<file path="src/rtl/gpio_pkg.sv">
`default_nettype none
// ============================================================================
// Module      : gpio_pkg
// Description : Shared constants and types for the gpio_port peripheral:
//               register word offsets (address[4:2]), the bus FSM state
//               type and the write mask for the EDGE register.
// Revision    : 1.0 - initial release
// ============================================================================
package gpio_pkg;

    localparam int GPIO_MAX_WIDTH = 32;

    // Register selectors as seen on address[4:2] (byte offset / 4).
    localparam logic [2:0] GPIO_OUT    = 3'd0;
    localparam logic [2:0] GPIO_DIR    = 3'd1;
    localparam logic [2:0] GPIO_IN     = 3'd2;
    localparam logic [2:0] GPIO_SET    = 3'd3;
    localparam logic [2:0] GPIO_CLR    = 3'd4;
    localparam logic [2:0] GPIO_MASK   = 3'd5;
    localparam logic [2:0] GPIO_STATUS = 3'd6;
    localparam logic [2:0] GPIO_EDGE   = 3'd7;

    typedef enum logic [0:0] {
        IDLE = 1'b0,
        ACK  = 1'b1
    } gpio_bus_state_t;

    // Writable bits of EDGE: rising enables in [15:0], falling enables in
    // [31:16]; only pins 0..min(width,16)-1 have detectors.
    function automatic logic [31:0] gpio_edge_wmask(input int width);
        logic [31:0] m;
        m = '0;
        for (int i = 0; i < 16; i++) begin
            if (i < width) begin
                m[i]      = 1'b1;
                m[i + 16] = 1'b1;
            end
        end
        return m;
    endfunction

endpackage
`default_nettype wire

</file>
<file path="src/rtl/gpio_sync_edge.sv">
`default_nettype none
// ============================================================================
// Module      : gpio_sync_edge
// Description : Two-flop synchronizer for the asynchronous pin inputs plus a
//               one-cycle history register used to detect edges.
//               Optional macro: GPIO_IRQ_EN - when undefined the history
//               register and the rise/fall outputs are removed.
// Ports       : clk, reset (async, active high)
//               pin_in [WIDTH] - raw asynchronous pins
//               sync   [WIDTH] - synchronized pin value
//               rise   [WIDTH] - sync & ~prev  (GPIO_IRQ_EN only)
//               fall   [WIDTH] - ~sync & prev  (GPIO_IRQ_EN only)
// Revision    : 1.0 - initial release
// ============================================================================
module gpio_sync_edge
    import gpio_pkg::*;
#(
    parameter int WIDTH = 16
) (
    input  logic             clk,
    input  logic             reset,
    input  logic [WIDTH-1:0] pin_in,
    output logic [WIDTH-1:0] sync
`ifdef GPIO_IRQ_EN
    ,
    output logic [WIDTH-1:0] rise,
    output logic [WIDTH-1:0] fall
`endif
);

    logic [WIDTH-1:0] sync1_q, sync1_d;
    logic [WIDTH-1:0] sync2_q, sync2_d;

    always_comb begin
        sync1_d = pin_in;
        sync2_d = sync1_q;
    end

    always_ff @(posedge clk or posedge reset) begin
        if (reset) begin
            sync1_q <= '0;
            sync2_q <= '0;
        end else begin
            sync1_q <= sync1_d;
            sync2_q <= sync2_d;
        end
    end

    assign sync = sync2_q;

`ifdef GPIO_IRQ_EN
    logic [WIDTH-1:0] prev_q, prev_d;

    always_comb begin
        prev_d = sync2_q;
    end

    always_ff @(posedge clk or posedge reset) begin
        if (reset) begin
            prev_q <= '0;
        end else begin
            prev_q <= prev_d;
        end
    end

    assign rise = sync2_q & ~prev_q;
    assign fall = ~sync2_q & prev_q;
`endif

endmodule
`default_nettype wire

</file>
<file path="src/rtl/gpio_port.sv">
`default_nettype none
// ============================================================================
// Module      : gpio_port
// Description : Memory-mapped GPIO port: OUT/DIR registers with atomic
//               SET/CLR, synchronized IN, and masked edge interrupts.
//               Optional macro: GPIO_IRQ_EN - enables MASK, STATUS, EDGE,
//               the edge detector and the arm counter; otherwise irq = 0
//               and those registers read 0.
// Ports       : clk, reset (async, active high)
//               address/data_in/wen/ren  - bus request (address[4:2] decoded)
//               data_out/ready           - one-cycle completion strobe + data
//               gpio_in  [WIDTH]         - asynchronous pins
//               gpio_out [WIDTH]         - OUT register
//               gpio_oe  [WIDTH]         - DIR register (1 = drive)
//               irq                      - |(STATUS & MASK)
// Revision    : 1.0 - initial release
// ============================================================================
module gpio_port
    import gpio_pkg::*;
#(
    parameter int WIDTH  = 16,
    parameter int ADDR_W = 16
) (
    input  logic              clk,
    input  logic              reset,
    input  logic [ADDR_W-1:0] address,
    input  logic [31:0]       data_in,
    input  logic              wen,
    input  logic              ren,
    output logic [31:0]       data_out,
    output logic              ready,
    input  logic [WIDTH-1:0]  gpio_in,
    output logic [WIDTH-1:0]  gpio_out,
    output logic [WIDTH-1:0]  gpio_oe,
    output logic              irq
);

    gpio_bus_state_t  state_q, state_d;
    logic [WIDTH-1:0] out_q, out_d;
    logic [WIDTH-1:0] dir_q, dir_d;
    logic [31:0]      data_out_q, data_out_d;

    logic [2:0]       w_reg_sel;
    logic [WIDTH-1:0] w_wdata;
    logic [WIDTH-1:0] w_sync;
    logic [31:0]      w_rdata;

    assign w_reg_sel = address[4:2];
    assign w_wdata   = data_in[WIDTH-1:0];

    // Upper address bits are decoded outside; data bits above WIDTH are dropped.
    logic unused_bus_bits;
    assign unused_bus_bits = ^{address, data_in};

`ifdef GPIO_IRQ_EN
    localparam logic [31:0] C_EDGE_WMASK = gpio_edge_wmask(WIDTH);

    logic [WIDTH-1:0] mask_q, mask_d;
    logic [WIDTH-1:0] status_q, status_d;
    logic [31:0]      edge_q, edge_d;
    logic [1:0]       arm_q, arm_d;
    logic [WIDTH-1:0] w_rise, w_fall, w_rise_en, w_fall_en, w_edge_hit;

    gpio_sync_edge #(.WIDTH(WIDTH)) u_sync (
        .clk    (clk),
        .reset  (reset),
        .pin_in (gpio_in),
        .sync   (w_sync),
        .rise   (w_rise),
        .fall   (w_fall)
    );

    // Pins 16 and above have no detector.
    for (genvar i = 0; i < WIDTH; i++) begin : g_edge_en
        if (i < 16) begin : g_det
            assign w_rise_en[i] = edge_q[i];
            assign w_fall_en[i] = edge_q[i + 16];
        end else begin : g_nodet
            assign w_rise_en[i] = 1'b0;
            assign w_fall_en[i] = 1'b0;
        end
    end

    // The sync/prev pipeline fills with the reset-time pin level during the
    // first cycles; detection waits until that transient has passed.
    assign w_edge_hit = (arm_q == 2'd3) ? ((w_rise & w_rise_en) | (w_fall & w_fall_en))
                                        : '0;

    assign irq = |(status_q & mask_q);
`else
    gpio_sync_edge #(.WIDTH(WIDTH)) u_sync (
        .clk    (clk),
        .reset  (reset),
        .pin_in (gpio_in),
        .sync   (w_sync)
    );

    assign irq = 1'b0;
`endif

    // Read mux; SET, CLR and unimplemented registers return 0.
    always_comb begin
        w_rdata = '0;
        case (w_reg_sel)
            GPIO_OUT:    w_rdata[WIDTH-1:0] = out_q;
            GPIO_DIR:    w_rdata[WIDTH-1:0] = dir_q;
            GPIO_IN:     w_rdata[WIDTH-1:0] = w_sync;
`ifdef GPIO_IRQ_EN
            GPIO_MASK:   w_rdata[WIDTH-1:0] = mask_q;
            GPIO_STATUS: w_rdata[WIDTH-1:0] = status_q;
            GPIO_EDGE:   w_rdata            = edge_q;
`endif
            default:     w_rdata = '0;
        endcase
    end

    // Bus FSM and register next-state.
    always_comb begin
        state_d    = state_q;
        out_d      = out_q;
        dir_d      = dir_q;
        data_out_d = '0;
        ready      = 1'b0;
`ifdef GPIO_IRQ_EN
        mask_d     = mask_q;
        edge_d     = edge_q;
        status_d   = status_q;
        arm_d      = (arm_q == 2'd3) ? arm_q : arm_q + 2'd1;
`endif

        case (state_q)
            IDLE: begin
                if (wen || ren) begin
                    state_d = ACK;
                end
            end
            ACK: begin
                ready   = 1'b1;
                state_d = IDLE;
            end
            default: state_d = IDLE;
        endcase

        // wen+ren together is a write; data_out stays 0 in that case.
        if (state_q == IDLE && wen) begin
            case (w_reg_sel)
                GPIO_OUT:    out_d    = w_wdata;
                GPIO_DIR:    dir_d    = w_wdata;
                GPIO_SET:    out_d    = out_q | w_wdata;
                GPIO_CLR:    out_d    = out_q & ~w_wdata;
`ifdef GPIO_IRQ_EN
                GPIO_MASK:   mask_d   = w_wdata;
                GPIO_STATUS: status_d = status_q & ~w_wdata;
                GPIO_EDGE:   edge_d   = data_in & C_EDGE_WMASK;
`endif
                default: ;
            endcase
        end else if (state_q == IDLE && ren) begin
            data_out_d = w_rdata;
        end

`ifdef GPIO_IRQ_EN
        // Applied after the W1C so a same-cycle edge keeps the bit set.
        status_d = status_d | w_edge_hit;
`endif
    end

    always_ff @(posedge clk or posedge reset) begin
        if (reset) begin
            state_q    <= IDLE;
            out_q      <= '0;
            dir_q      <= '0;
            data_out_q <= '0;
        end else begin
            state_q    <= state_d;
            out_q      <= out_d;
            dir_q      <= dir_d;
            data_out_q <= data_out_d;
        end
    end

`ifdef GPIO_IRQ_EN
    always_ff @(posedge clk or posedge reset) begin
        if (reset) begin
            mask_q   <= '0;
            status_q <= '0;
            edge_q   <= '0;
            arm_q    <= '0;
        end else begin
            mask_q   <= mask_d;
            status_q <= status_d;
            edge_q   <= edge_d;
            arm_q    <= arm_d;
        end
    end
`endif

    assign data_out = data_out_q;
    assign gpio_out = out_q;
    assign gpio_oe  = dir_q;

endmodule
`default_nettype wire

</file>
<file path="config.mk">
export PLATFORM = asap7
export DESIGN_NAME = gpio_port
export DESIGN_NICKNAME = d
export VERILOG_FILES = /design/src/rtl/gpio_pkg.sv /design/src/rtl/gpio_sync_edge.sv /design/src/rtl/gpio_port.sv
export SDC_FILE = /design/constraint.sdc
export NUM_CORES = 1
export LEC_CHECK = 0
export ABC_AREA = 1
export BUFFER_PORTS_ARGS = -buffer_cell BUFx2_ASAP7_75t_R
export CAP_MARGIN = 20
export CORE_UTILIZATION = 45
export CORNER = WC
export CTS_BUF_LIST = BUFx8_ASAP7_75t_R
export CTS_CLUSTER_SIZE = 12
export DETAILED_ROUTE_END_ITERATION = 8
export PLACE_DENSITY = 0.72
export SETUP_SLACK_MARGIN = 50.0
export SLEW_MARGIN = 10
export SYNTH_ARGS = -nofsm -noshare
export SYNTH_HDL_FRONTEND = slang
export SYNTH_HIERARCHICAL = 1
export SYNTH_MINIMUM_KEEP_SIZE = 0
export SYNTH_SLANG_ARGS = --single-unit
</file>
<file path="constraint.sdc">
# times in ps, capacitances in fF
create_clock -name clk -period 748 [get_ports clk]
set_input_delay 149.6 -clock clk [delete_from_list [all_inputs] [get_ports clk]]
set_output_delay 149.6 -clock clk [all_outputs]
set_load 1 [all_outputs]
</file>
<file path="asap7_excerpts/config.mk">
# Some lines of asap7/config.mk
# The design's config.mk overrides what is set with ?=.
export DONT_USE_CELLS          = *x1p*_ASAP7* *xp*_ASAP7*
export DONT_USE_CELLS          += SDF* ICG*
export PLACE_DENSITY ?= 0.60
export MIN_ROUTING_LAYER       ?= M2
export MIN_CLK_ROUTING_LAYER   ?= M4
export MAX_ROUTING_LAYER       ?= M7
</file>
<file path="asap7_excerpts/tech.lef">
# Some lines of asap7/lef/asap7_tech_1x_201209.lef
LAYER M2
  TYPE ROUTING ;
  DIRECTION HORIZONTAL ;
  WIDTH 0.018 ;
  PITCH 0.045 0.036 ;
END M2
LAYER M3
  TYPE ROUTING ;
  DIRECTION VERTICAL ;
  PITCH 0.036 ;
  WIDTH 0.018 ;
END M3
LAYER M4
  TYPE ROUTING ;
  DIRECTION HORIZONTAL ;
  PITCH 0.048 ;
  WIDTH 0.024 ;
END M4
LAYER M5
  TYPE ROUTING ;
  DIRECTION VERTICAL ;
  PITCH 0.048 ;
  WIDTH 0.024 ;
END M5
LAYER M6
  TYPE ROUTING ;
  DIRECTION HORIZONTAL ;
  PITCH 0.064 ;
  WIDTH 0.032 ;
END M6
LAYER M7
  TYPE ROUTING ;
  DIRECTION VERTICAL ;
  PITCH 0.064 ;
  WIDTH 0.032 ;
  TYPE ROUTING ;
  DIRECTION VERTICAL ;
END M7
# Some lines of asap7/lef/asap7sc7p5t_28_R_1x_220121a.lef
SITE asap7sc7p5t
  CLASS CORE ;
  SIZE 0.054 BY 0.270 ;
END asap7sc7p5t
</file>
<file path="asap7_excerpts/setRC.tcl">
# Some lines of asap7/setRC.tcl
# kohm/um and fF/um, for estimates until the routed wires are extracted.
set_layer_rc -layer M2 -resistance 4.62311E-02 -capacitance 1.84542E-01
set_layer_rc -layer M3 -resistance 3.63251E-02 -capacitance 1.53955E-01
set_layer_rc -layer M4 -resistance 2.03083E-02 -capacitance 1.89434E-01
set_layer_rc -layer M5 -resistance 1.93005E-02 -capacitance 1.71593E-01
set_layer_rc -layer M6 -resistance 1.18619E-02 -capacitance 1.76146E-01
set_layer_rc -layer M7 -resistance 1.25311E-02 -capacitance 1.47030E-01
set_wire_rc -signal -resistance 3.23151E-02 -capacitance 1.73323E-01
set_wire_rc -clock -resistance 5.13971E-02 -capacitance 1.44549E-01
</file>
<file path="asap7_excerpts/cells.lib">
/* Excerpt of the cell library that the flow read, with its values unchanged. It holds, for a
   selection of cell families, the type with the most instances after synthesis of run 1. Some cells
   of the worst setup path after synthesis of run 1 are included. Some of that path's arcs have
   their delay table, in full. Further tables are examples, with their first few index points only.
   All files have the units and conditions of the first. Everything else is left out. */
/* asap7/lib/NLDM/asap7sc7p5t_INVBUF_RVT_SS_nldm_220122.lib.gz */
library (asap7sc7p5t_INVBUF_RVT_SS_nldm_211120) {
  delay_model : table_lookup;
  capacitive_load_unit (1,ff);
  leakage_power_unit : "1pW";
  time_unit : "1ps";
  voltage_unit : "1V";
  nom_temperature : 100;
  nom_voltage : 0.63;
  operating_conditions (PVT_0P63V_100C) {
    process : 1;
    temperature : 100;
    voltage : 0.63;
  }
  lu_table_template (delay_template_7x7_x1) {
    variable_1 : input_net_transition;
    variable_2 : total_output_net_capacitance;
  }
  cell (BUFx12f_ASAP7_75t_R) {
    area : 0.26244;
    pin (Y) {
      direction : output;
      function : "A";
      timing () {
        related_pin : "A";
        timing_sense : positive_unate;
        timing_type : combinational;
        cell_rise (delay_template_7x7_x1) {
          index_1 ("5, 10, 20, 40, 80, 160, 320");
          index_2 ("5.76, 11.52, 23.04, 46.08, 92.16, 184.32, 368.64");
          values ( \
            "20.9181, 24.8557, 31.7963, 44.8584, 70.4563, 121.402, 223.122", \
            "22.8209, 26.7596, 33.6961, 46.7635, 72.3666, 123.319, 225.032", \
            "26.4584, 30.3715, 37.3318, 50.3473, 75.9606, 126.935, 228.668", \
            "32.95, 36.8993, 43.8158, 56.9376, 82.5666, 133.532, 235.264", \
            "42.113, 46.1799, 53.2984, 66.4738, 92.1066, 143.016, 244.75", \
            "54.9534, 59.3618, 66.6964, 79.9182, 105.558, 156.542, 258.21", \
            "72.1665, 77.2751, 85.1705, 98.586, 124.202, 175.113, 277.101" \
          );
        }
      }
    }
    pin (A) {
      direction : input;
      capacitance : 2.17579;
    }
  }
  cell (INVx1_ASAP7_75t_R) {
    area : 0.04374;
    leakage_power () {
      value : 707.158;
    }
    pin (Y) {
      direction : output;
      function : "!A";
    }
    pin (A) {
      direction : input;
      capacitance : 0.578766;
    }
  }
  cell (INVx2_ASAP7_75t_R) {
    area : 0.05832;
    pin (Y) {
      direction : output;
      function : "!A";
      timing () {
        related_pin : "A";
        timing_sense : negative_unate;
        timing_type : combinational;
        cell_rise (delay_template_7x7_x1) {
          index_1 ("5, 10, 20, 40, 80, 160, 320");
          index_2 ("1.44, 2.88, 5.76, 11.52, 23.04, 46.08, 92.16");
          values ( \
            "9.24584, 13.9292, 23.2217, 41.7422, 78.5059, 152.194, 299.513", \
            "10.9434, 15.7006, 24.985, 43.476, 80.2601, 153.899, 301.223", \
            "14.43, 19.3887, 28.6687, 47.0249, 83.9176, 157.628, 304.745", \
            "19.1038, 26.0429, 36.1645, 54.5015, 91.3986, 164.954, 312.827", \
            "25.2373, 34.8508, 49.1032, 69.9361, 106.631, 179.957, 326.987", \
            "33.0349, 46.119, 65.9546, 95.3076, 137.415, 210.504, 357.275", \
            "42.7588, 60.8245, 88.3944, 128.872, 187.182, 271.311, 419" \
          );
        }
      }
    }
    pin (A) {
      direction : input;
      capacitance : 1.10936;
    }
  }
}
/* asap7/lib/NLDM/asap7sc7p5t_SEQ_RVT_SS_nldm_220123.lib */
library (asap7sc7p5t_SEQ_RVT_SS_nldm_220123) {
  power_lut_template (passive_power_template_7x1) {
    variable_1 : input_transition_time;
  }
  cell (DFFASRHQNx1_ASAP7_75t_R) {
    area : 0.37908;
    leakage_power () {
      value : 4004.39;
    }
    pin (QN) {
      direction : output;
      function : "IQN";
    }
    pin (CLK) {
      direction : input;
      capacitance : 0.433982;
      internal_power () {
        when : "(!D * !RESETN * !SETN * !QN)";
        rise_power (passive_power_template_7x1) {
          index_1 ("5, 10, 20");
          values ( \
            "0.212268, 0.210696, 0.208206" \
          );
        }
      }
    }
    pin (D) {
      direction : input;
      capacitance : 0.527811;
    }
    pin (RESETN) {
      direction : input;
      capacitance : 0.704025;
    }
    pin (SETN) {
      direction : input;
      capacitance : 1.02641;
    }
    ff (IQN,IQNN) {
      clear : "!SETN";
      clocked_on : "CLK";
      next_state : "!D";
      preset : "!RESETN";
    }
  }
}
/* asap7/lib/NLDM/asap7sc7p5t_SIMPLE_RVT_SS_nldm_211120.lib.gz */
library (asap7sc7p5t_SIMPLE_RVT_SS_nldm_211120) {
  lu_table_template (delay_template_7x7_x1) {
    variable_1 : input_net_transition;
    variable_2 : total_output_net_capacitance;
  }
  cell (NAND2x1_ASAP7_75t_R) {
    area : 0.08748;
    leakage_power () {
      value : 1019.9;
    }
    pin (Y) {
      direction : output;
      function : "(!A) + (!B)";
    }
    pin (A) {
      direction : input;
      capacitance : 0.924899;
    }
    pin (B) {
      direction : input;
      capacitance : 0.924444;
    }
  }
  cell (NAND2x2_ASAP7_75t_R) {
    area : 0.1458;
    pin (Y) {
      direction : output;
      function : "(!A) + (!B)";
      timing () {
        related_pin : "A";
        timing_sense : negative_unate;
        timing_type : combinational;
        cell_rise (delay_template_7x7_x1) {
          index_1 ("5, 10, 20, 40, 80, 160, 320");
          index_2 ("1.44, 2.88, 5.76, 11.52, 23.04, 46.08, 92.16");
          values ( \
            "14.9788, 19.7408, 29.1277, 47.7103, 84.7072, 158.603, 306.278", \
            "16.5753, 21.4107, 30.8339, 49.3791, 86.3602, 160.253, 307.951", \
            "20.1572, 24.9434, 34.3372, 53.0471, 89.985, 163.855, 311.448", \
            "26.9107, 32.4294, 42.0363, 60.6491, 97.5008, 171.612, 319.225", \
            "36.1558, 43.7543, 56.1302, 75.4847, 112.696, 186.399, 333.479", \
            "49.1824, 59.5327, 76.3554, 102.763, 143.117, 216.346, 364.073", \
            "67.3829, 81.1114, 104.489, 140.432, 195.75, 278.498, 424.51" \
          );
        }
      }
    }
    pin (A) {
      direction : input;
      capacitance : 1.79122;
    }
    pin (B) {
      direction : input;
      capacitance : 1.91095;
    }
  }
}
</file>
* The excerpt's cells in the synthesized netlist of run 1
** Instances and area
- DFFASRHQNx1 :: count 81, area of all instances 30.705 sq um
- INVx1 :: count 52, area of all instances 2.274 sq um
- NAND2x1 :: count 44, area of all instances 3.849 sq um
- NAND2x2 :: count 23, area of all instances 3.353 sq um
- BUFx12f :: count 2, area of all instances 0.525 sq um
- INVx2 :: count 2, area of all instances 0.117 sq um
- types not in the excerpt (18) :: count 161, area of all instances 16.548 sq um
- all cells :: count 365, area of all instances 57.372 sq um

* Cell delays on the worst setup path before layout of run 1
OpenSTA, ideal clock, no wires.
** Start of the path
- Path kind :: input -> register
- Arrival at the input port :: 149.6 ps
** Arc by arc
- BUFx6f :: arc A -> Y, edge in and out fall -> fall, input slew 0.0 ps, fanout 6, load 8.26 fF, cell delay 27.5 ps, arrival at the output 177.1 ps
- INVx2 :: arc A -> Y, edge in and out fall -> rise, input slew 21.1 ps, fanout 1, load 0.92 fF, cell delay 12.9 ps, arrival at the output 189.9 ps
- NAND2x1 :: arc B -> Y, edge in and out rise -> fall, input slew 13.0 ps, fanout 1, load 0.76 fF, cell delay 11.8 ps, arrival at the output 201.7 ps
- AOI211x1 :: arc A1 -> Y, edge in and out fall -> rise, input slew 12.9 ps, fanout 7, load 7.72 fF, cell delay 88.1 ps, arrival at the output 289.8 ps
- BUFx12f :: arc A -> Y, edge in and out rise -> rise, input slew 173.1 ps, fanout 10, load 19.11 fF, cell delay 65.7 ps, arrival at the output 355.4 ps
- NAND2x2 :: arc B -> Y, edge in and out rise -> fall, input slew 35.2 ps, fanout 1, load 1.73 fF, cell delay 17.8 ps, arrival at the output 373.2 ps
- NAND2x2 :: arc A -> Y, edge in and out fall -> rise, input slew 19.2 ps, fanout 1, load 0.53 fF, cell delay 16.8 ps, arrival at the output 390.1 ps
** End of the path
- Arrival :: 390.1 ps
- Required time :: 712.6 ps
- Setup slack :: 322.6 ps

==> impl_summary.txt, run 1 <==
----------------------------------------------------
[Outcome]
  Run status ... finished clean

[Layout]
  Layout cell share with drive strength beyond 1 ... 0.320
  Post-route cell area ... 70.0 sq um
  Area Overhead vs Synth ... 22.0%
  Final net count ... 600
  Diodes inserted ... 0
  Final core occ ... 0.563
  Finished Layout Cells ... approximately 620

[STA]
  Post-layout min period ... 512 ps
  Sum of negative setup slack ... 0 ps
  Finish-stage setup viols ... 0
  Setup repair after global routing missed its margin ... false
  Count of final hold-check violations ... 0
  Final setup skew ... approximately 4.1 ps
  Min Hold Slack ... a little over 70 ps
  Worst slew slack as a fraction of its limit ... 0.199
  Measured slew at the worst slew-check pin ... 256 ps
  Number of pins with negative max-slew slack in the final report ... 0
  F_max ... 1.95 GHz
  Period Utilization, post-route ... 0.684

[Synth]
  Async SR Flop Fraction ... 1.00
  Sequential cell area fraction in the yosys report ... 0.535
  Post-synthesis share of cell area spent on full adders, half adders and majority gates ... 0
  Number of distinct library cell variants in the gate-level netlist after synthesis ... 24
  Synth warn ... 33
  Area share of xor/xnor cells in the synthesized design ... 0
  Count of mapped cells out of synthesis ... about 370
  Dominant register cell in the synthesized netlist ... DFFASRHQNx1_ASAP7_75t_R
  Simple-Gate Fraction of Synth Area ... 0.148
  Post-synthesis compound-gate area fraction ... 0.179
  Largest family of logic cells by synthesized area ... compound AO/OA/AOI/OAI gates
  Number of storage elements in the synthesis netlist ... 81
  Mean instance size in the synthesized netlist ... 0.157 sq um
  Post-synthesis cell area ... 57.4 sq um

[Clock network]
  CTS Buffer Depth ... 2
  Resized cells post-CTS ... 0
  Clock latency at the later pin of the worst-skew pair ... about 75 ps
  Number of hold buffers added after CTS ... 0
  CTS clock-pin slew for the worst setup and hold paths ... 22 ps
  Sink Count ... just over 80
  TritonCTS clock tree ... built
  Root Driver ... BUFx8_ASAP7_75t_R
  Number of buffers inserted to repair setup after CTS ... 0
  H-tree depth ... 3
  Number of CTS-inserted buffers ... 9

[Power and ir drop]
  Leak pwr ... 0.601 uW
  Part of the power in the clock network ... 0.302
  Switching power of the nets ... approximately 80 uW
  Combinational Power Share ... 0.264
  Cell Int Power ... around 160 uW
  Cell Pwr Density ... 3450 nW/um^2
  Register share of total power ... 0.434
  VDD IR max ... between 1500 and 2000 uV
  Proportion of total power due to net switching ... 0.330

[Global routing]
  Largest net degree at the start of global routing ... 35
  GRT Overall Usage ... 0.0745
  Vias in the first global route ... 3465
  Overflow after GRT ... 0
  First-pass GRT wire length ... ~1700 um

[Worst setup path]
  Reg2Reg Depth ... 6
  CP Cell Sequence ... BUFx2 > INVx3 > NAND2x2 > NOR2x2 > AND2x2 > NAND2x1 > OAI21x1
  Critical setup path kind ... input pin to flop
  Worst setup EP type ... flop
  Max stage delay cell, worst path ... AND2x2_ASAP7_75t_R
  Largest stage delay on the critical path ... approximately 160 ps
  Worst path arrival time ... 548 ps
  Critical-path maximum fanout ... 31
  Startpoint type of the worst setup path ... input pin
  Required time at the endpoint of the critical path ... 784 ps

[Placed design]
  Routability cong. ... 0.528
  Detailed-placement wirelength estimate ... 771 um
  Area after DPL ... between 60 and 70 sq um
  Placed insts ... 603
  Number of input and output port buffers inserted ... between 80 and 90

[Detailed routing]
  M2 wire length ... 345 um
  First-pass detailed-route iteration total ... 4
  DRT iter0 DRCs ... 77
  Wire length on M4 ... 90 um
  Wire length on M3 ... 500 um
  Average wire per standard cell ... ~1.6 um
  Wire length after detailed routing ... 1010 um
  Via total after detailed routing ... roughly 3400
  Post-DRT Antenna Nets ... 0
  Number of vias per cell after detailed routing ... 5.52
  DRC violation count after routing ... 0

[Die]
  Starting utilization of the core area ... 0.461
  Std-Cell Rows ... 41
  Die Wd ... 13.3 um
  Core outline area ... 124 sq um
  Number of top-level pins ... 134
  Die Footprint ... 177 sq um
  Die Y ... 13.3 um

[Min path]
  Class of the most critical hold timing path ... flop to flop
  Worst Hold Depth ... 1

[Job]
  Max Cap Viol ... 0

----------------------------------------------------
## synthesized netlist by cell type (all sizes together), types with 2 or more instances
library cell,number,share of area
AOI21,33,0.067
NAND2,67,0.13
NAND3,2,0.0056
AOI22,16,0.041
AND2,4,0.0071
BUF,31,0.051
INV,88,0.085
TIEHI,2,0.0015
DFFASRHQN,81,0.54
NOR2,4,0.0081
AO21,2,0.0030
OAI21,32,0.065
## power by group through the flow
stage          clock (uW)  combinational (uW)  sequential, uW
2_1_floorplan           0                44.6             106
3_3_place_gp            0                63.6             106
3_5_place_dp            0                64.6             107
4_1_cts              74.2                64.7             105
5_1_grt              78.1                68.3             106
6_report             72.9                63.9             105
## routing by layer
| layer | GRT usage | share of wire |
|---|---|---|
| M7 | 0 | 0 |
| M6 | 0 | 0 |
| M5 | 0.0420 | 0.070 |
| M4 | 0.0260 | 0.089 |
| M3 | 0.151 | 0.50 |
| M2 | 0.150 | 0.34 |
## critical path, delay by kind of cell
family | cells | cell delay [ps]
buffers and inverters | 2 | 69
AND/OR/NAND/NOR | 4 | 296
AO/OA/AOI/OAI | 1 | 20
## state kept, by name, summed over array words and instances (netlist names)
signal          flops
u_sync/sync        16
u_sync/sync1_q     16
gpio_oe            16
data_out           16
state_q             1
gpio_out           16
## cell usage in the layout (no fill, tap or decap)
master,count
AOI22x1_ASAP7_75t_R,16
NAND2x2_ASAP7_75t_R,23
NAND3x1_ASAP7_75t_R,2
NOR2x2_ASAP7_75t_R,2
AND2x2_ASAP7_75t_R,3
NOR2x1_ASAP7_75t_R,2
AND3x1_ASAP7_75t_R,1
INVx2_ASAP7_75t_R,6
AND2x4_ASAP7_75t_R,1
BUFx8_ASAP7_75t_R,11
INVx1_ASAP7_75t_R,53
AOI21x1_ASAP7_75t_R,33
NAND2x1_ASAP7_75t_R,44
OAI21x1_ASAP7_75t_R,32
TIEHIx1_ASAP7_75t_R,81
INVx3_ASAP7_75t_R,34
AOI211x1_ASAP7_75t_R,1
BUFx6f_ASAP7_75t_R,1
TIELOx1_ASAP7_75t_R,17
DFFASRHQNx1_ASAP7_75t_R,81
AO21x1_ASAP7_75t_R,2
BUFx2_ASAP7_75t_R,91
## logic make-up (layout without fill, tap and decap cells)
group	Yosys count	after routing
AOI/OAI and AO/OA	84	84
buffers and inverters	119	196
DFF	81	81
other	3	98
and+or+nand+nor	78	78
## worst paths after layout
path / start / endpoint / slack [ps]
worst max-delay path: address[4] / gpio_oe[0] / 236
worst min register to register: u_sync/sync1_q[10] / u_sync/sync[10] / 71
min in group asynchronous: reset / u_sync/sync[3] / 108
max in group asynchronous: reset / gpio_out[8] / 438
worst min-delay path: u_sync/sync1_q[10] / u_sync/sync[10] / 71
worst max register to register: state_q / gpio_out[4] / 317
## cell type report
type	count	area [sq um]
clock buffer	11	1.92
inverter	88	4.88
fill	682	54.4
tie	98	4.29
sequential	81	30.7
multi-input combinational	162	18.7
tap	82	2.39
clock inverter	5	0.262
timing repair buffer	92	6.78
## per-stage QoR
step | worst slack, ps | total power (uW)
after floorplan | 323 | 150
after global placement | 162 | 170
after detailed placement | 155 | 171
after CTS | 238 | 244
after global routing | 225 | 252
final | 236 | 242
(Power assumes the default switching activity.)
==> inputs of run 2 (changes only) <==
ABC_AREA = 0   (was 1)
PLACE_DENSITY = 0.75   (was 0.72)
clock period = 455 ps   (was 748 ps; I/O delays follow)
==> impl_summary.txt, run 2 <==
----------------------------------------------------
[Outcome]
  Run status ... finished clean

[STA]
  Post-layout min period ... 374 ps
  Number of pins with negative max-slew slack in the final report ... 0
  Count of final hold-check violations ... 0
  F_max ... 2.67 GHz
  Sum of negative setup slack ... 0 ps
  Min Hold Slack ... 14.6 ps
  Measured slew at the worst slew-check pin ... 249 ps
  Setup repair after global routing missed its margin ... false
  Finish-stage setup viols ... 0
  Final worst setup slack ... slightly above 80 ps
  Final setup skew ... 4.20 ps
  Worst slew slack as a fraction of its limit ... 0.223
  Period Utilization, post-route ... 0.822

[Detailed routing]
  Wire length on M4 ... 115 um
  Post-DRT Antenna Nets ... 0
  M2 wire length ... approximately 310 um
  Wire length after detailed routing ... 929 um
  Average wire per standard cell ... between 1.5 and 2 um
  DRT iter0 DRCs ... 89
  Via total after detailed routing ... 3345
  First-pass detailed-route iteration total ... 4
  DRC violation count after routing ... 0
  Wire length on M3 ... 441 um
  Number of vias per cell after detailed routing ... 5.47

[Global routing]
  First-pass GRT wire length ... 1490 um
  Overflow after GRT ... 0
  Largest net degree at the start of global routing ... 33
  Vias in the first global route ... 3255
  GRT Overall Usage ... 0.0694

[Clock network]
  Root Driver ... BUFx8_ASAP7_75t_R
  TritonCTS clock tree ... built
  H-tree depth ... 3
  Resized cells post-CTS ... 0
  Number of hold buffers added after CTS ... 0
  CTS Buffer Depth ... 2
  Clock latency at the later pin of the worst-skew pair ... about 76 ps
  Sink Count ... 81
  Number of buffers inserted to repair setup after CTS ... 0
  Number of CTS-inserted buffers ... 9
  CTS clock-pin slew for the worst setup and hold paths ... 24 ps

[Worst setup path]
  Required time at the endpoint of the critical path ... 502 ps
  Startpoint type of the worst setup path ... flop
  Reg2Reg Depth ... 5
  RR Endpoint ... gpio_oe[1]
  Worst reg-to-reg setup slack ... between 80 and 90 ps
  Critical-path maximum fanout ... 20
  Worst path arrival time ... 421 ps
  Startpoint of the worst register-to-register path ... state_q
  Critical setup path kind ... flop to flop
  Worst setup EP type ... flop

[Power and ir drop]
  Leak pwr ... between 0.5 and 0.6 uW
  Cell Pwr Density ... about 6300 nW/um^2
  VDD IR max ... roughly 3500 uV
  Sum of internal, switching and leakage power ... 427 uW

[Layout]
  Final net count ... 594
  Area Overhead vs Synth ... 22.4%
  Most used cells in the layout excluding fill and tap cells ... BUFx2_ASAP7_75t_R, DFFASRHQNx1_ASAP7_75t_R, TIEHIx1_ASAP7_75t_R, INVx1_ASAP7_75t_R, NAND2x1_ASAP7_75t_R
  Finished Layout Cells ... 611
  Layout cell share with drive strength beyond 1 ... 0.414
  Diodes inserted ... 0
  Leading cell type in the layout, fill and taps excluded ... BUFx2_ASAP7_75t_R

[Placed design]
  Placed insts ... 595
  Post-Place Setup Slack ... 39.0 ps
  Routability cong. ... about 0.58
  Detailed-placement wirelength estimate ... ~720 um
  Number of input and output port buffers inserted ... 87

[Min path]
  Class of the most critical hold timing path ... input pin to flop
  Endpoint, Worst Hold ... u_sync/sync1_q[4]
  Worst Hold Depth ... 1
  Startpoint of the worst hold path ... gpio_in[4]

[Synth]
  Async SR Flop Fraction ... 1.00
  Number of distinct library cell variants in the gate-level netlist after synthesis ... 24
  Post-synthesis cell area ... 55.1 sq um
  Post-synthesis compound-gate area fraction ... 0.150
  Synth warn ... 33
  Post-synthesis share of cell area spent on full adders, half adders and majority gates ... 0
  Area contributors post-synth ... DFFASRHQNx1_ASAP7_75t_R, OA21x2_ASAP7_75t_R, NAND2x1_ASAP7_75t_R
  Sequential cell area fraction in the yosys report ... 0.557
  Most frequently used cell type in the post-synthesis netlist ... DFFASRHQNx1_ASAP7_75t_R
  Top post-synthesis cells by count ... DFFASRHQNx1_ASAP7_75t_R, INVx1_ASAP7_75t_R, NAND2x1_ASAP7_75t_R, INVx3_ASAP7_75t_R, OA21x2_ASAP7_75t_R
  Dominant register cell in the synthesized netlist ... DFFASRHQNx1_ASAP7_75t_R
  Area fraction of the dominant cell type after synthesis ... 0.557
  Mean instance size in the synthesized netlist ... 0.153 sq um
  Count of mapped cells out of synthesis ... between 300 and 400
  Most area-hungry cell type in the Yosys netlist ... DFFASRHQNx1_ASAP7_75t_R
  Simple-Gate Fraction of Synth Area ... 0.146
  Largest family of logic cells by synthesized area ... compound AO/OA/AOI/OAI gates
  Number of storage elements in the synthesis netlist ... 81
  Area share of xor/xnor cells in the synthesized design ... 0.00291

[Die]
  Starting utilization of the core area ... 0.463
  Core outline area ... 119 sq um
  Die Wd ... 13.1 um
  Die Y ... 13.1 um
  Std-Cell Rows ... 40
  Number of top-level pins ... 134
  Die Footprint ... 171 sq um

[Job]
  Max Cap Viol ... 0

----------------------------------------------------
## run 2: cell types whose count changed in the layout (fill, tap and decap cells not counted), moves of 3 or more
cell / previous run / this run
AOI21x1_ASAP7_75t_R: 33 / 0
OA21x2_ASAP7_75t_R: 0 / 33
OAI21x1_ASAP7_75t_R: 32 / 0
NOR2x1_ASAP7_75t_R: 2 / 32
NAND2x2_ASAP7_75t_R: 23 / 0
AOI22x1_ASAP7_75t_R: 16 / 0
OA22x2_ASAP7_75t_R: 0 / 16
AND2x2_ASAP7_75t_R: 3 / 16
AO221x2_ASAP7_75t_R: 0 / 10
NAND2x1_ASAP7_75t_R: 44 / 36
AO221x1_ASAP7_75t_R: 0 / 6
OR2x2_ASAP7_75t_R: 0 / 3
## run 2: cell type report
| type | count | area, sq um |
|---|---|---|
| multi-input combinational | 158 | 16.5 |
| sequential | 81 | 30.7 |
| tie | 98 | 4.29 |
| inverter | 86 | 4.75 |
| timing repair buffer | 92 | 6.81 |
| clock buffer | 10 | 1.75 |
| clock inverter | 6 | 0.321 |
| tap | 80 | 2.33 |
| fill | 647 | 51.6 |
## run 2: how the worst max path moves through the flow
stage,startpoint,endpoint,slack [ps]
floorplan,state_q,gpio_oe[0],111
global placement,address[3],gpio_out[3],44
detailed placement,address[3],gpio_out[1],39
CTS,state_q,gpio_oe[1],86
global route,state_q,gpio_oe[1],72
finish,state_q,gpio_oe[1],81
## run 2: layer usage
| layer | share of wire | GRT usage |
|---|---|---|
| M4 | 0.12 | 0.0283 |
| M3 | 0.47 | 0.132 |
| M5 | 0.067 | 0.0391 |
| M7 | 0 | 0 |
| M2 | 0.33 | 0.145 |
| M6 | 0 | 0 |
## run 2: critical path: stages, from the launching register on
cell and delay, ps:
DFFASRHQNx1_ASAP7_75t_R 111, INVx1_ASAP7_75t_R 28, OR5x1_ASAP7_75t_R 72, BUFx3_ASAP7_75t_R 60, NAND2x1_ASAP7_75t_R 30, OA21x2_ASAP7_75t_R 35
## run 2: stage by stage
| stage | area, sq um | utilization |
|---|---|---|
| final | 67.4 | 0.567 |
| after global routing | 67.4 | 0.567 |
| after CTS | 67.4 | 0.567 |
| after detailed placement | 65.3 | 0.549 |
| after global placement | 65.3 | 0.549 |
| after floorplan | 59.3 | - |
## run 2: power breakdown
part           internal (uW)  total (uW)  switching, uW
Clock                   60.7         114           52.8
Sequential               169         193           23.3
Combinational           66.5         121           54.1
## run 2: cell families after synthesis
kind of cell              after synthesis
buffers and inverters                 118
other                                   3
AOI/OAI and AO/OA                      66
DFF                                    81
xor gates and xnor gates                1
and+or+nand+nor                        91
==> inputs of run 3 (changes only) <==
clock period = 320 ps   (was 455 ps; I/O delays follow)
==> impl_summary.txt, run 3 (synthesis results as in run 2) <==
----------------------------------------------------
[Outcome]
  Run status ... complete, but fails checks
  Violated checks ... setup timing

[Detailed routing]
  Wire length after detailed routing ... ~1000 um
  Average wire per standard cell ... 1.48 um
  Number of vias per cell after detailed routing ... 5.44
  First-pass detailed-route iteration total ... 4
  DRC violation count after routing ... 0
  Via total after detailed routing ... approximately 3800
  DRT iter0 DRCs ... 124
  Post-DRT Antenna Nets ... 0

[STA]
  F_max ... a little under 3 GHz
  Count of final hold-check violations ... 0
  Setup repair after global routing missed its margin ... true
  Period Utilization, post-route ... 1.05
  Sum of negative setup slack ... -282 ps
  Post-layout min period ... roughly 340 ps
  Final worst setup slack ... -16.4 ps
  Measured slew at the worst slew-check pin ... between 100 and 150 ps
  Worst slew slack as a fraction of its limit ... 0.600
  Number of pins with negative max-slew slack in the final report ... 0
  Final setup skew ... 3.82 ps
  Finish-stage setup viols ... 33

[Clock network]
  CTS clock-pin slew for the worst setup and hold paths ... about 24 ps
  Sink Count ... 81
  Root Driver ... BUFx8_ASAP7_75t_R
  CTS Buffer Depth ... 2
  TritonCTS clock tree ... built
  Clock latency at the later pin of the worst-skew pair ... 76 ps
  H-tree depth ... 3
  Number of CTS-inserted buffers ... 9

[Die]
  Die Y ... 13.1 um
  Starting utilization of the core area ... 0.463
  Die Wd ... 13.1 um
  Std-Cell Rows ... 40
  Die Footprint ... 171 sq um
  Number of top-level pins ... approximately 130
  Core outline area ... 119 sq um

[Worst setup path]
  Required time at the endpoint of the critical path ... 363 ps
  Startpoint type of the worst setup path ... flop
  Critical-path maximum fanout ... 5
  Worst setup EP type ... flop
  Worst path arrival time ... 379 ps
  Critical setup path kind ... flop to flop

[Layout]
  Most used cells in the layout excluding fill and tap cells ... BUFx2_ASAP7_75t_R, DFFASRHQNx1_ASAP7_75t_R, TIEHIx1_ASAP7_75t_R, INVx1_ASAP7_75t_R, BUFx3_ASAP7_75t_R
  Leading cell type in the layout, fill and taps excluded ... BUFx2_ASAP7_75t_R
  Diodes inserted ... 0
  Post-route cell area ... 75.4 sq um
  Finished Layout Cells ... slightly below 700
  Layout cell share with drive strength beyond 1 ... 0.506
  Final core occ ... 0.634
  Area Overhead vs Synth ... 36.9%
  Final net count ... 672

[Power and ir drop]
  Leak pwr ... 0.750 uW
  Cell Pwr Density ... 9340 nW/um^2
  Sum of internal, switching and leakage power ... 705 uW
  VDD IR max ... about 5200 uV

[Min path]
  Class of the most critical hold timing path ... input pin to asynchronous set/reset pin

[Global routing]
  Vias in the first global route ... 3596
  Largest net degree at the start of global routing ... 40
  First-pass GRT wire length ... 1680 um
  Overflow after GRT ... 0
  GRT Overall Usage ... 0.0778

[Placed design]
  Detailed-placement wirelength estimate ... 750 um
  Routability cong. ... 0.561
  Area after DPL ... 67.4 sq um
  Placed insts ... 607
  Number of input and output port buffers inserted ... 87

[Job]
  Max Cap Viol ... 0

----------------------------------------------------
## run 3: cell types whose count changed in the layout (fill, tap and decap cells not counted), moves of 5 or more
| cell | previous run | this run |
|---|---|---|
| BUFx2_ASAP7_75t_R | 89 | 114 |
| AND2x4_ASAP7_75t_R | 0 | 10 |
| BUFx3_ASAP7_75t_R | 2 | 50 |
| NAND2x1_ASAP7_75t_R | 36 | 31 |
| NAND2x2_ASAP7_75t_R | 0 | 6 |
| AND2x2_ASAP7_75t_R | 16 | 6 |
## run 3: worst paths after layout
kind	startpoint	endpoint	slack, ps	cells past startpoint
worst max-delay path	state_q	gpio_out[11]	-16	5
worst min-delay path	reset	gpio_out[6]	9	2
worst max register to register	state_q	gpio_out[11]	-16	5
worst min register to register	u_sync/sync1_q[12]	u_sync/sync[12]	72	1
max in group asynchronous	reset	state_q	200	3
min in group clk	gpio_in[6]	u_sync/sync1_q[6]	15	2
## run 3: per-layer routing
layer / track usage / vias to the layer above / wire length [um]
M4: 0.0283 / 68 / 124
M2: 0.165 / 1933 / 341
M3: 0.152 / 275 / 491
M1: - / 1475 / -
M5: 0.0398 / 0 / 64
M7: 0 / - / 0
M6: 0 / 0 / 0
## run 3: where the power goes
group	internal, uW	total, uW	switching (uW)
Combinational	150	259	109
Clock	109	184	74.9
Sequential	241	261	20.3
Total	499	705	204
## run 3: final cells by class
cell class / instances / area, sq um
clock buffer: 13 / 2.27
multi-input combinational: 159 / 17.5
sequential: 81 / 30.7
inverter: 86 / 4.77
clock inverter: 3 / 0.160
tap: 80 / 2.33
timing repair buffer: 169 / 13.4
fill: 601 / 43.6
tie: 98 / 4.29
## run 3: worst max-delay path: stages, from the launching register on
cell and delay, ps:
DFFASRHQNx1_ASAP7_75t_R 91, BUFx2_ASAP7_75t_R 43, AND4x2_ASAP7_75t_R 63, BUFx2_ASAP7_75t_R 42, AND2x2_ASAP7_75t_R 33, AO221x1_ASAP7_75t_R 31
## run 3: what timing repair did
action | CTS | global route
hold endpoints to repair | 16 | 0
gates cloned | 1 | 0
pin swaps | 2 | 1
setup buffers | 38 | 11
endpoints found under the setup margin | 97 | 97
resized for setup | 51 | 1
hold buffers | 16 | 0
## run 3: per-stage QoR
stage	hold WS (ps)	worst slack, ps
after floorplan	45.1	-22.6
after global placement	70.9	-31.1
after detailed placement	70.9	-35.2
after CTS	9.65	-12.2
after global routing	7.50	-22.8
final	8.61	-16.4
